==> config.mk <==
export PLATFORM = asap7
export DESIGN_NAME = mips_multicycle_ctrl
export DESIGN_NICKNAME = d
export VERILOG_FILES = /design/src/rtl/mips_ctrl_pkg.sv /design/src/rtl/mips_multicycle_ctrl_alu_decoder.sv /design/src/rtl/mips_multicycle_ctrl.sv
export SDC_FILE = /design/constraint.sdc
export NUM_CORES = 1
export LEC_CHECK = 0
export BUFFER_PORTS_ARGS = -buffer_cell BUFx4_ASAP7_75t_R
export CAP_MARGIN = 20
export CORE_UTILIZATION = 40
export CORNER = BC
export CTS_CLUSTER_SIZE = 24
export DETAILED_ROUTE_END_ITERATION = 10
export PLACE_DENSITY = 0.69
export RECOVER_POWER = 100
export SYNTH_ARGS = -nofsm -noshare
export SYNTH_HDL_FRONTEND = slang
export SYNTH_SLANG_ARGS = --single-unit
==> constraint.sdc <==
# times in ps, capacitances in fF
create_clock -name clk -period 500 [get_ports clk]
set_clock_uncertainty 5 [all_clocks]
set_input_delay 100 -clock clk [delete_from_list [all_inputs] [get_ports clk]]
set_output_delay 100 -clock clk [all_outputs]
set_load 0.5 [all_outputs]
==> src/rtl/mips_ctrl_pkg.sv <==
// Shared definitions for the multi-cycle MIPS control unit: opcodes, funct
// codes, ALUOp encodings, ALU control codes and the controller state enum.
package mips_ctrl_pkg;

    // Primary opcodes (instr[31:26])
    localparam logic [5:0] OP_RTYPE = 6'b000000;
    localparam logic [5:0] OP_LW    = 6'b100011;
    localparam logic [5:0] OP_SW    = 6'b101011;
    localparam logic [5:0] OP_BEQ   = 6'b000100;
    localparam logic [5:0] OP_ADDI  = 6'b001000;
    localparam logic [5:0] OP_J     = 6'b000010;

    // R-type function codes (instr[5:0])
    localparam logic [5:0] FN_ADD = 6'b100000;
    localparam logic [5:0] FN_SUB = 6'b100010;
    localparam logic [5:0] FN_AND = 6'b100100;
    localparam logic [5:0] FN_OR  = 6'b100101;
    localparam logic [5:0] FN_SLT = 6'b101010;

    // ALU control codes driven to the shared ALU
    localparam logic [2:0] ALU_AND = 3'b000;
    localparam logic [2:0] ALU_OR  = 3'b001;
    localparam logic [2:0] ALU_ADD = 3'b010;
    localparam logic [2:0] ALU_SUB = 3'b110;
    localparam logic [2:0] ALU_SLT = 3'b111;

    // ALUOp: how the ALU decoder chooses the operation
    typedef enum logic [1:0] {
        ALUOP_ADD   = 2'b00,
        ALUOP_SUB   = 2'b01,
        ALUOP_FUNCT = 2'b10
    } alu_op_t;

    // Controller states; HALT sits apart from the working states so it is
    // easy to spot on a waveform and cannot be reached by a counting slip.
    typedef enum logic [3:0] {
        S_FETCH  = 4'd0,
        S_DECODE = 4'd1,
        S_MEMADR = 4'd2,
        S_MEMRD  = 4'd3,
        S_MEMWB  = 4'd4,
        S_MEMWR  = 4'd5,
        S_EXEC   = 4'd6,
        S_ALUWB  = 4'd7,
        S_BRANCH = 4'd8,
        S_ADDIEX = 4'd9,
        S_ADDIWB = 4'd10,
        S_JUMP   = 4'd11,
        S_HALT   = 4'd15
    } state_t;

    // True for the last state of every supported instruction; leaving one of
    // these for FETCH retires an instruction.
    function automatic logic is_final_state(input state_t s);
        case (s)
            S_MEMWB, S_MEMWR, S_ALUWB, S_BRANCH, S_ADDIWB, S_JUMP: return 1'b1;
            default:                                               return 1'b0;
        endcase
    endfunction

endpackage

==> src/rtl/mips_multicycle_ctrl_alu_decoder.sv <==
// ALU decoder: maps ALUOp and the R-type funct field onto the ALU control code.
module ALU_Decoder
    import mips_ctrl_pkg::*;
(
    input  alu_op_t    alu_op_i,
    input  logic [5:0] funct_i,
    output logic [2:0] alu_control_o
);

    // Select the ALU operation; unknown funct codes fall back to add
    always_comb begin
        // NOTE: assigning a default before the case keeps every path driven,
        // so no latch is inferred when a branch forgets an assignment.
        alu_control_o = ALU_ADD;
        case (alu_op_i)
            ALUOP_ADD: alu_control_o = ALU_ADD;
            ALUOP_SUB: alu_control_o = ALU_SUB;
            ALUOP_FUNCT: begin
                case (funct_i)
                    FN_ADD:  alu_control_o = ALU_ADD;
                    FN_SUB:  alu_control_o = ALU_SUB;
                    FN_AND:  alu_control_o = ALU_AND;
                    FN_OR:   alu_control_o = ALU_OR;
                    FN_SLT:  alu_control_o = ALU_SLT;
                    default: alu_control_o = ALU_ADD;
                endcase
            end
            default: alu_control_o = ALU_ADD;
        endcase
    end

endmodule

==> src/rtl/mips_multicycle_ctrl.sv <==
// Multi-cycle MIPS control FSM: sequences the shared ALU and unified memory
// datapath one state per cycle and counts retired instructions.
module mips_multicycle_ctrl
    import mips_ctrl_pkg::*;
(
    input  logic        clk,
    input  logic        rst,
    input  logic        run,
    input  logic [5:0]  opcode,
    input  logic [5:0]  funct,
    input  logic        zero,
    output logic        iord,
    output logic        mem_write,
    output logic        ir_write,
    output logic        reg_dst,
    output logic        mem_to_reg,
    output logic        reg_write,
    output logic        alu_src_a,
    output logic [1:0]  alu_src_b,
    output logic [2:0]  alu_control,
    output logic [1:0]  pc_src,
    output logic        pc_en,
    output logic        halted,
    output logic [31:0] instret
);

    state_t      state_q, state_d;
    logic [31:0] instret_q, instret_d;
    alu_op_t     alu_op;
    logic        pc_write;
    logic        branch;

    // State and retire counter registers with synchronous reset
    always_ff @(posedge clk) begin
        // NOTE: registers use non-blocking assignments so every flop samples
        // values from before the edge, independent of statement order.
        if (rst) begin
            state_q   <= S_FETCH;
            instret_q <= '0;
        end else begin
            state_q   <= state_d;
            instret_q <= instret_d;
        end
    end

    // Next state and Moore control outputs decoded from the current state
    always_comb begin
        state_d    = state_q;
        iord       = 1'b0;
        mem_write  = 1'b0;
        ir_write   = 1'b0;
        reg_dst    = 1'b0;
        mem_to_reg = 1'b0;
        reg_write  = 1'b0;
        alu_src_a  = 1'b0;
        alu_src_b  = 2'b00;
        alu_op     = ALUOP_ADD;
        pc_src     = 2'b00;
        pc_write   = 1'b0;
        branch     = 1'b0;
        halted     = 1'b0;

        case (state_q)
            S_FETCH: begin
                // PC+1 is computed every FETCH cycle, but only committed
                // together with the instruction load when run allows it.
                iord      = 1'b0;
                alu_src_a = 1'b0;
                alu_src_b = 2'b01;
                alu_op    = ALUOP_ADD;
                pc_src    = 2'b00;
                if (run) begin
                    ir_write = 1'b1;
                    pc_write = 1'b1;
                    state_d  = S_DECODE;
                end
            end
            S_DECODE: begin
                // Precompute the branch target (PC+1 + SignImm) in ALUOut
                alu_src_a = 1'b0;
                alu_src_b = 2'b10;
                alu_op    = ALUOP_ADD;
                case (opcode)
                    OP_LW, OP_SW: state_d = S_MEMADR;
                    OP_RTYPE:     state_d = S_EXEC;
                    OP_BEQ:       state_d = S_BRANCH;
                    OP_ADDI:      state_d = S_ADDIEX;
                    OP_J:         state_d = S_JUMP;
                    default:      state_d = S_HALT;
                endcase
            end
            S_MEMADR: begin
                alu_src_a = 1'b1;
                alu_src_b = 2'b10;
                alu_op    = ALUOP_ADD;
                state_d   = (opcode == OP_SW) ? S_MEMWR : S_MEMRD;
            end
            S_MEMRD: begin
                iord    = 1'b1;
                state_d = S_MEMWB;
            end
            S_MEMWB: begin
                reg_dst    = 1'b0;
                mem_to_reg = 1'b1;
                reg_write  = 1'b1;
                state_d    = S_FETCH;
            end
            S_MEMWR: begin
                iord      = 1'b1;
                mem_write = 1'b1;
                state_d   = S_FETCH;
            end
            S_EXEC: begin
                alu_src_a = 1'b1;
                alu_src_b = 2'b00;
                alu_op    = ALUOP_FUNCT;
                state_d   = S_ALUWB;
            end
            S_ALUWB: begin
                reg_dst    = 1'b1;
                mem_to_reg = 1'b0;
                reg_write  = 1'b1;
                state_d    = S_FETCH;
            end
            S_BRANCH: begin
                alu_src_a = 1'b1;
                alu_src_b = 2'b00;
                alu_op    = ALUOP_SUB;
                pc_src    = 2'b01;
                branch    = 1'b1;
                state_d   = S_FETCH;
            end
            S_ADDIEX: begin
                alu_src_a = 1'b1;
                alu_src_b = 2'b10;
                alu_op    = ALUOP_ADD;
                state_d   = S_ADDIWB;
            end
            S_ADDIWB: begin
                reg_dst    = 1'b0;
                mem_to_reg = 1'b0;
                reg_write  = 1'b1;
                state_d    = S_FETCH;
            end
            S_JUMP: begin
                pc_src   = 2'b10;
                pc_write = 1'b1;
                state_d  = S_FETCH;
            end
            S_HALT: begin
                // Parked until reset; every strobe stays low
                halted  = 1'b1;
                state_d = S_HALT;
            end
            default: begin
                state_d = S_HALT;
            end
        endcase
    end

    // PC load: unconditional writes, or a taken beq using the live zero flag
    always_comb begin
        pc_en = pc_write | (branch & zero);
    end

    // Retire count advances when a completed instruction hands back to FETCH
    always_comb begin
        instret_d = instret_q;
        if (is_final_state(state_q) && (state_d == S_FETCH)) begin
            instret_d = instret_q + 32'd1;
        end
    end

    assign instret = instret_q;

    ALU_Decoder u_alu_decoder (
        .alu_op_i      (alu_op),
        .funct_i       (funct),
        .alu_control_o (alu_control)
    );

endmodule

==> results of run 1 <==
-- power groups by stage --
stage | sequential (µW) | clock [µW] | combinational [µW]
CTS | 141 | 87.3 | 137
detailed placement | 145 | 0 | 137
finish | 141 | 85.8 | 136
floorplan | 131 | 0 | 106
global placement | 145 | 0 | 137
global route | 142 | 90.3 | 142
-- final timing paths --
| path | slack, ps | cells after the start | end |
|---|---|---|---|
| worst min register to register | 45 | 3 | instret[31]$_SDFFE_PP0P_ |
| worst max register to register | 225 | 6 | instret[17]$_SDFFE_PP0P_ |
| worst max-delay path | 158 | 6 | alu_control[1] |
| worst min-delay path | 45 | 3 | instret[31]$_SDFFE_PP0P_ |
-- cells in the final DEF (no fill, tap or decap), drive strengths merged --
master and n:
AND2 32, AND3 14, AND4 3, AO21 13
AO22 3, AO221 2, AO32 1, AOI21 4
BUF 71, DFFHQN 36, INV 48, NAND2 8
NOR2 6, OA21 3, OA211 3, OAI21 7
OR2 3, OR3 22, OR4 21, OR5 7
XNOR2 24
-- final cells by class --
cell class | instances | share of cell area, %
Multi-Input combinational cell | 176 | 46.1
Sequential cell | 36 | 25.9
Timing Repair Buffer | 63 | 15.8
Inverter | 48 | 5.17
Tap cell | 64 | 4.60
Clock buffer | 8 | 2.44
-- synth_stat cells, drive strengths merged --
cell type and instances:
INV 48, DFFHQN 36, AND2 32, XNOR2 24
OR3 22, OR4 21, AND3 14, AO21 13
BUF 11, NAND2 8, OAI21 7, OR5 7
NOR2 6, AOI21 4, AND4 3, AO22 3
OA211 3, OA21 3, OR2 3, AO221 2
AO32 1
-- state kept, by name, summed over array words and instances, names as in the netlist --
signal / cells
instret: 32
state_q: 4
-- stage by stage --
stage                     cells  utilization [%]
final                       395             52.7
after global routing        395             52.7
after CTS                   395             52.7
after detailed placement    387             51.5
after global placement      387             51.5
after floorplan             271                -
-- tightest hold or removal path, stage by stage (launching register included) --
cell	delay, ps
DFFHQNx1	42
NOR2x1	11
OAI21x1	6
NAND2x1	6
-- cells by family (layout without fill, tap and decap cells) --
family / Yosys count / after routing / synth area share, %
AOI/OAI and AO/OA: 36 / 36 / 12.1
xor gates and xnor gates: 24 / 24 / 12.3
DFF: 36 / 36 / 32.7
and+or+nand+nor: 116 / 116 / 33.9
buffers and inverters: 59 / 119 / 9.07
-- per-layer routing --
metal / vias up / GRT usage, % / wire [µm]
M1: 1012 / - / -
M2: 1277 / 13.1 / 234
M3: 126 / 12.2 / 302
M4: 44 / 2.63 / 49
M5: 0 / 2.86 / 33
M6: 0 / 0 / 0
M7: - / 0 / 0
==> flow_summary.json, run 1 <==
{
  "status": "finished, final reports clean",
  "synth_top_area_share_pct": 32.7,
  "nets": 346,
  "slowest_stage": "DFFHQNx1",
  "period_needed_ps": 342,
  "overflow": 0,
  "cts_setup_buffers": 0,
  "die_x_um": 11.0,
  "fin_area_um2": 40.6,
  "pwr-share-clk_pct": 23.7,
  "core-area_um2": 77.0,
  "tns_ps": 0,
  "initialDrtViolationCount": 43,
  "switching_share_pct": 30.2,
  "crit_fanout": 13,
  "pwr-share-seq_pct": 38.8,
  "synth_area_per_cell_um2": 0.119,
  "maxSlewHeadroom_pct": 51.0,
  "drv_cap": 0,
  "multi_input_area_um2": 18.7,
  "grt_pass1_wl_mm": 1.01,
  "ctsHtreeMaxLevel": 2,
  "vdd_drop_max_v": 0.00246,
  "gp_congestion": 0.520,
  "p_int_uw": 253,
  "grt_max_degree": 31,
  "wire_per_inst_um": 1.57,
  "syn_inst": 271,
  "p_comb_share_pct": 37.5,
  "path_cells": "INVx1 > AND2x2 > AND4x1 > INVx1 > OR4x1 > BUFx4",
  "fin_total_pwr_uw": 363,
  "seq_area_frac_synth_pct": 32.7,
  "seqCellArea_um2": 10.5,
  "crit_start": "state_q[2]$_SDFF_PP0_",
  "die_h_um": 11.0,
  "routed_wl_um": 619,
  "layout-drive-gt1-share_pct": 39.3,
  "grt_setup_unrepaired": "false",
  "setup_ws_ps": 158,
  "cts_buffers": 5,
  "setup_viol": 0,
  "fillerInstances": 436,
  "grt_usage_pct": 6.28,
  "synth_nets": 287,
  "clkTransAtPathRegs_ps": 26,
  "cts_resized": 0,
  "critical_path_class": "reg -> out",
  "antennaDiodeCount": 0,
  "dieArea_um2": 120,
  "hold_class": "reg -> reg",
  "drt_pass1_iterations": 3,
  "worstMarginPinSlew_ps": 157,
  "crit_required_ps": 395,
  "yosys_warnings": 1,
  "power.leakage_uw": 0.0275,
  "io_pins": 64,
  "ys_seq_elements": 36,
  "floorplan.initialDensity_pct": 41.7,
  "critPathLaunchType": "flop",
  "crit_top_cell": "INVx1",
  "drt.antenna.violating_nets": 0,
  "dpl-instance-area_um2": 39.6,
  "hold_violations": 0,
  "period_share_pct": 68.4,
  "end_kind": "output port",
  "synthTopCellsByArea": "DFFHQNx1 (33%), XNOR2x2 (8.5%), AND2x2 (7.9%)",
  "ctsRootBufferMaster": "BUFx2",
  "max-clock-path-buffers": 2,
  "cts_hold_buf": 0,
  "hold_ws_ps": 45.3,
  "synth_cell_types": 25,
  "hp-start": "instret[31]$_SDFFE_PP0P_",
  "maxSlewViolCount": 0,
  "yosysTopAreaCell": "DFFHQNx1",
  "slowest_delay_ps": 64,
  "io_buffers": 63,
  "p_sw_uw": 109,
  "post-place-ws_ps": 195,
  "insertion_delay_ps": 39,
  "dr_total_vias": 2459,
  "power_density_nw_per_um2": 8940,
  "grt_pass1_vias": 2275,
  "vias_per_cell": 6.23,
  "synth_area_um2": 32.1,
  "crit_family": "simple AND/OR/NAND/NOR gates",
  "post-route-drc-count": 0,
  "cts_sinks": 36,
  "syn2layout_area_growth_pct": 26.3,
  "r2r_start": "state_q[3]$_SDFF_PP0_",
  "cp.arrival_ps": 237,
  "cts_tree": "built",
  "rows": 32,
  "fmax_mhz": 2920,
  "dp_hpwl_um": 482,
  "path_buf_inv": 3
}
Power figures use the tool's default switching activity.
==> run 2, diff against run 1 <==
--- a/config.mk
+++ b/config.mk
@@ -11,7 +11,7 @@
 export CORNER = BC
 export CTS_CLUSTER_SIZE = 24
 export DETAILED_ROUTE_END_ITERATION = 10
-export PLACE_DENSITY = 0.69
+export PLACE_DENSITY = 0.71
 export RECOVER_POWER = 100
 export SYNTH_ARGS = -nofsm -noshare
 export SYNTH_HDL_FRONTEND = slang
==> constraint.sdc (replaced) <==
# times in ps, capacitances in fF
create_clock -name clk -period 310 [get_ports clk]
set_clock_uncertainty 5 [all_clocks]
set_input_delay 62 -clock clk [delete_from_list [all_inputs] [get_ports clk]]
set_output_delay 62 -clock clk [all_outputs]
set_load 0.5 [all_outputs]
==> flow_summary.json, run 2 (synthesized netlist as in run 1, its figures left out) <==
{
  "status": "finished, final reports clean",
  "grt_util_m3_pct": 13.0,
  "path_buf_inv": 3,
  "path_cells": "INVx1 > AND2x2 > AND4x1 > INVx1 > OR4x1 > BUFx4",
  "grt_pass1_vias": 2426,
  "ctsHtreeMaxLevel": 2,
  "drt_pass1_iterations": 3,
  "setup_viol": 0,
  "power.leakage_uw": 0.0276,
  "worstMarginPinSlew_ps": 103,
  "grtUsagem4_pct": 2.86,
  "multi_input_area_um2": 18.7,
  "m2_usage_pct": 13.6,
  "hold_class": "in -> reg",
  "rows": 32,
  "period_needed_ps": 296,
  "layout_commonest_cell": "BUFx4",
  "r2r_cells": 7,
  "crit_fanout": 10,
  "hp-start": "rst",
  "cp.arrival_ps": 229,
  "ctsRootBufferMaster": "BUFx2",
  "cts_tree": "built",
  "fillerInstances": 453,
  "core-area_um2": 77.0,
  "power_density_nw_per_um2": 13800,
  "dp_hpwl_um": 500,
  "wire_per_inst_um": 1.56,
  "grt_usage_pct": 6.51,
  "grt_max_degree": 19,
  "post-route-drc-count": 0,
  "top_usage_layer": "M2",
  "antennaDiodeCount": 0,
  "critPathLaunchType": "flop",
  "max-clock-path-buffers": 2,
  "r2r_start": "state_q[0]$_SDFF_PP0_",
  "period_share_pct": 95.6,
  "tns_ps": 0,
  "grt_setup_unrepaired": "false",
  "cts_hold_buf": 0,
  "clkTransAtPathRegs_ps": 27,
  "post-route-util_pct": 52.8,
  "cts_resized": 0,
  "crit_family": "simple AND/OR/NAND/NOR gates",
  "largest_reg_flops": 32,
  "crit_required_ps": 243,
  "layout_common_cells": "BUFx4 (63), INVx1 (48), DFFHQNx1 (36)",
  "die_h_um": 11.0,
  "maxSlewHeadroom_pct": 67.9,
  "fmax_mhz": 3380,
  "vdd_drop_max_v": 0.00315,
  "maxSlewViolCount": 0,
  "routed_wl_um": 623,
  "cts_buffers": 5,
  "end_kind": "output port",
  "layout-drive-gt1-share_pct": 39.7,
  "die_x_um": 11.0,
  "vias_per_cell": 6.15,
  "crit_start": "state_q[1]$_SDFF_PP0_",
  "insertion_delay_ps": 39,
  "drv_cap": 0,
  "crit_top_cell": "INVx1",
  "nets": 350,
  "initialDrtViolationCount": 56,
  "min_path_cells": 2,
  "fin_total_pwr_uw": 562,
  "seqCellArea_um2": 10.5,
  "syn2layout_area_growth_pct": 26.5,
  "drt.antenna.violating_nets": 0,
  "io_pins": 64,
  "floorplan.initialDensity_pct": 41.7,
  "reg2reg_slack_ps": 57,
  "dr_total_vias": 2455,
  "cts_sinks": 36,
  "min_to": "instret[10]$_SDFFE_PP0P_",
  "overflow": 0,
  "grt_pass1_wl_mm": 1.06,
  "critical_path_class": "reg -> out",
  "gp_congestion": 0.498,
  "io_buffers": 63,
  "dieArea_um2": 120,
  "hold_violations": 0,
  "slowest_stage": "DFFHQNx1",
  "r2r_end": "instret[11]$_SDFFE_PP0P_",
  "slowest_delay_ps": 61,
  "cts_setup_buffers": 0
}
run 2: routing by layer:
metal,share of wire [%],wire length (µm)
M6,0,0
M5,5.0,31
M3,50,309
M2,37,228
M4,8.7,54
M7,0,0
run 2: final cells by class:
cell class,count,area share [%]
clock inverter,1,0.179
inverter,48,5.16
multi-input combinational,176,46.0
sequential,36,25.8
clock buffer,7,1.65
tap,64,4.59
timing repair buffer,67,16.6
run 2: worst max path at each step:
stage / endpoint / cells past startpoint
global route: alu_control[1] / 6
floorplan: instret[28]$_SDFFE_PP0P_ / 6
detailed placement: instret[11]$_SDFFE_PP0P_ / 7
CTS: alu_control[1] / 6
global placement: alu_control[1] / 6
finish: alu_control[1] / 6
run 2: through the flow:
stage / hold slack (ps) / setup WS, ps / std cells / cell area [µm²]
global route: 31.5 / 4.39 / 399 / 40.7
global placement: 43.4 / 63.8 / 391 / 40.0
floorplan: 42.6 / 80.4 / 271 / 32.1
detailed placement: 43.6 / 61.7 / 391 / 40.0
finish: 32.7 / 13.8 / 399 / 40.7
CTS: 31.9 / 15.6 / 399 / 40.7
run 2: where the power goes:
group          internal (µW)  switching, µW
Sequential               196           22.2
Clock                   49.4           60.9
Combinational            141           92.5
==> run 3, diff against run 2 <==
--- a/config.mk
+++ b/config.mk
@@ -5,13 +5,14 @@
 export SDC_FILE = /design/constraint.sdc
 export NUM_CORES = 1
 export LEC_CHECK = 0
+export ABC_AREA = 1
 export BUFFER_PORTS_ARGS = -buffer_cell BUFx4_ASAP7_75t_R
 export CAP_MARGIN = 20
 export CORE_UTILIZATION = 40
 export CORNER = BC
 export CTS_CLUSTER_SIZE = 24
 export DETAILED_ROUTE_END_ITERATION = 10
-export PLACE_DENSITY = 0.71
+export PLACE_DENSITY = 0.7
 export RECOVER_POWER = 100
 export SYNTH_ARGS = -nofsm -noshare
 export SYNTH_HDL_FRONTEND = slang
==> flow_summary.json, run 3 <==
{
  "rows": 36,
  "synth_nets": 362,
  "die_x_um": 11.9,
  "max-clock-path-buffers": 2,
  "maxSlewViolCount": 0,
  "synth_top_area_share_pct": 27.0,
  "period_needed_ps": 287,
  "m4WireLength_um": 52,
  "io_buffers": 63,
  "power_density_nw_per_um2": 12300,
  "largest_reg_flops": 32,
  "overflow": 0,
  "fin_cells": 479,
  "dieArea_um2": 141,
  "synth_cell_types": 33,
  "vias_per_cell": 5.99,
  "synth_area_um2": 38.9,
  "post-route-drc-count": 0,
  "seq_area_frac_synth_pct": 27.0,
  "synth_common_cells": "INVx1 (60), NOR2x1 (45), NAND2x1 (42)",
  "gp_congestion": 0.530,
  "crit_required_ps": 243,
  "grt_max_degree": 19,
  "antennaDiodeCount": 0,
  "wl_m2_um": 288,
  "ctsRootBufferMaster": "BUFx2",
  "clkTransAtPathRegs_ps": 25,
  "crit_fanout": 9,
  "cts_resized": 0,
  "layout_common_cells": "INVx1 (64), BUFx4 (63), NOR2x1 (48)",
  "cts_tree": "built",
  "cts_buffers": 5,
  "grt_usage_pct": 6.57,
  "tns_ps": 0,
  "yosysTopAreaCell": "DFFHQNx1",
  "floorplan.initialDensity_pct": 40.8,
  "ctsHtreeMaxLevel": 2,
  "yosysMostFrequentCell": "INVx1",
  "setup_ws_ps": 23.1,
  "layout_commonest_cell": "INVx1",
  "post-route-util_pct": 49.1,
  "hold_violations": 0,
  "slowest_stage": "DFFHQNx1",
  "maxSlewHeadroom_pct": 72.1,
  "grt_pass1_vias": 2859,
  "dp_hpwl_um": 611,
  "path_cells": "INVx3 > NAND2x1 > INVx1 > AND2x2 > AO32x1 > BUFx4",
  "core-area_um2": 95.5,
  "drt_pass1_iterations": 2,
  "routed_wl_um": 727,
  "die_h_um": 11.9,
  "synth_area_per_cell_um2": 0.113,
  "status": "finished, final reports clean",
  "cp.arrival_ps": 220,
  "placed_cells": 471,
  "ys_seq_elements": 36,
  "min_path_cells": 2,
  "critPathLaunchType": "flop",
  "nets": 422,
  "post-place-ws_ps": 73.5,
  "fillerInstances": 528,
  "initialDrtViolationCount": 69,
  "fmax_mhz": 3490,
  "cts_hold_buf": 0,
  "end_kind": "output port",
  "insertion_delay_ps": 39,
  "synthTopCellsByArea": "DFFHQNx1 (27%), NOR2x1 (10%), NAND2x1 (9.4%)",
  "syn2layout_area_growth_pct": 20.4,
  "power.leakage_uw": 0.0285,
  "io_pins": 64,
  "hold_ws_ps": 38.1,
  "yosys_warnings": 1,
  "worstMarginPinSlew_ps": 89.3,
  "hold_class": "in -> reg",
  "layout-drive-gt1-share_pct": 29.5,
  "dr_total_vias": 2870,
  "syn_inst": 346,
  "critical_path_class": "reg -> out",
  "async_flop_share_pct": 0,
  "synth_ff_type": "DFFHQNx1",
  "r2r_cells": 9,
  "grt_pass1_wl_mm": 1.21,
  "slowest_delay_ps": 67,
  "cts_sinks": 36,
  "wl_m3_um": 354,
  "setup_viol": 0,
  "drv_cap": 0,
  "period_share_pct": 92.6,
  "drt.antenna.violating_nets": 0,
  "cts_setup_buffers": 0,
  "wire_per_inst_um": 1.52,
  "vdd_drop_max_v": 0.00427,
  "grt_setup_unrepaired": "false"
}
## run 3: cell type report
class,instances,area (µm²),share of cell area [%]
clock buffers,8,0.948,2.02
inverters,68,3.06,6.53
multi-input cells,231,23.8,50.7
flip-flops and latches,36,10.5,22.4
well taps,72,2.10,4.48
repair buffers,64,6.52,13.9
## run 3: worst max-delay path: cells and delay by family, from the launching register on
kind / cells / cell delay [ps]
AO/OA/AOI/OAI: 1 / 24
flip-flops: 1 / 67
AND/OR/NAND/NOR: 2 / 43
buffers and inverters: 3 / 46
## run 3: power by group
part           internal (µW)  leakage [µW]  switching, µW
Combinational            109        0.0219            113
Sequential               195       0.00593           26.3
Clock                   72.9      0.000761           59.8
Total                    377        0.0285            200
## run 3: metal layers
layer / vias to the layer above / global-route usage [%] / part of all wire (%)
M7: - / 0 / 0
M6: 0 / 0 / 0
M5: 0 / 1.72 / 4.3
M4: 42 / 2.53 / 7.2
M3: 113 / 13.7 / 49
M2: 1511 / 13.9 / 40
M1: 1204 / - / -
## run 3: through the flow
stage | total power [µW] | cell area, µm²
after floorplan | 409 | 38.9
after global routing | 598 | 46.9
after global placement | 467 | 46.4
after CTS | 595 | 47.4
after detailed placement | 468 | 46.4
final | 577 | 46.9
## run 3: logic make-up (layout without fill, tap and decap cells)
family,after synthesis,in the layout,share of synthesized area (%)
buffers and inverters,79,140,10.9
and+or+nand+nor,175,175,45.7
AOI/OAI and AO/OA,56,56,16.4
DFF,36,36,27.0
## run 3: path summary, 6_finish.rpt
path	startpoint	endpoint	slack [ps]
worst max register to register	state_q[2]$_SDFF_PP0_	instret[29]$_SDFFE_PP0P_	37
worst max-delay path	state_q[2]$_SDFF_PP0_	alu_control[0]	23
worst min register to register	instret[17]$_SDFFE_PP0P_	instret[17]$_SDFFE_PP0P_	40
worst min-delay path	rst	instret[6]$_SDFFE_PP0P_	38
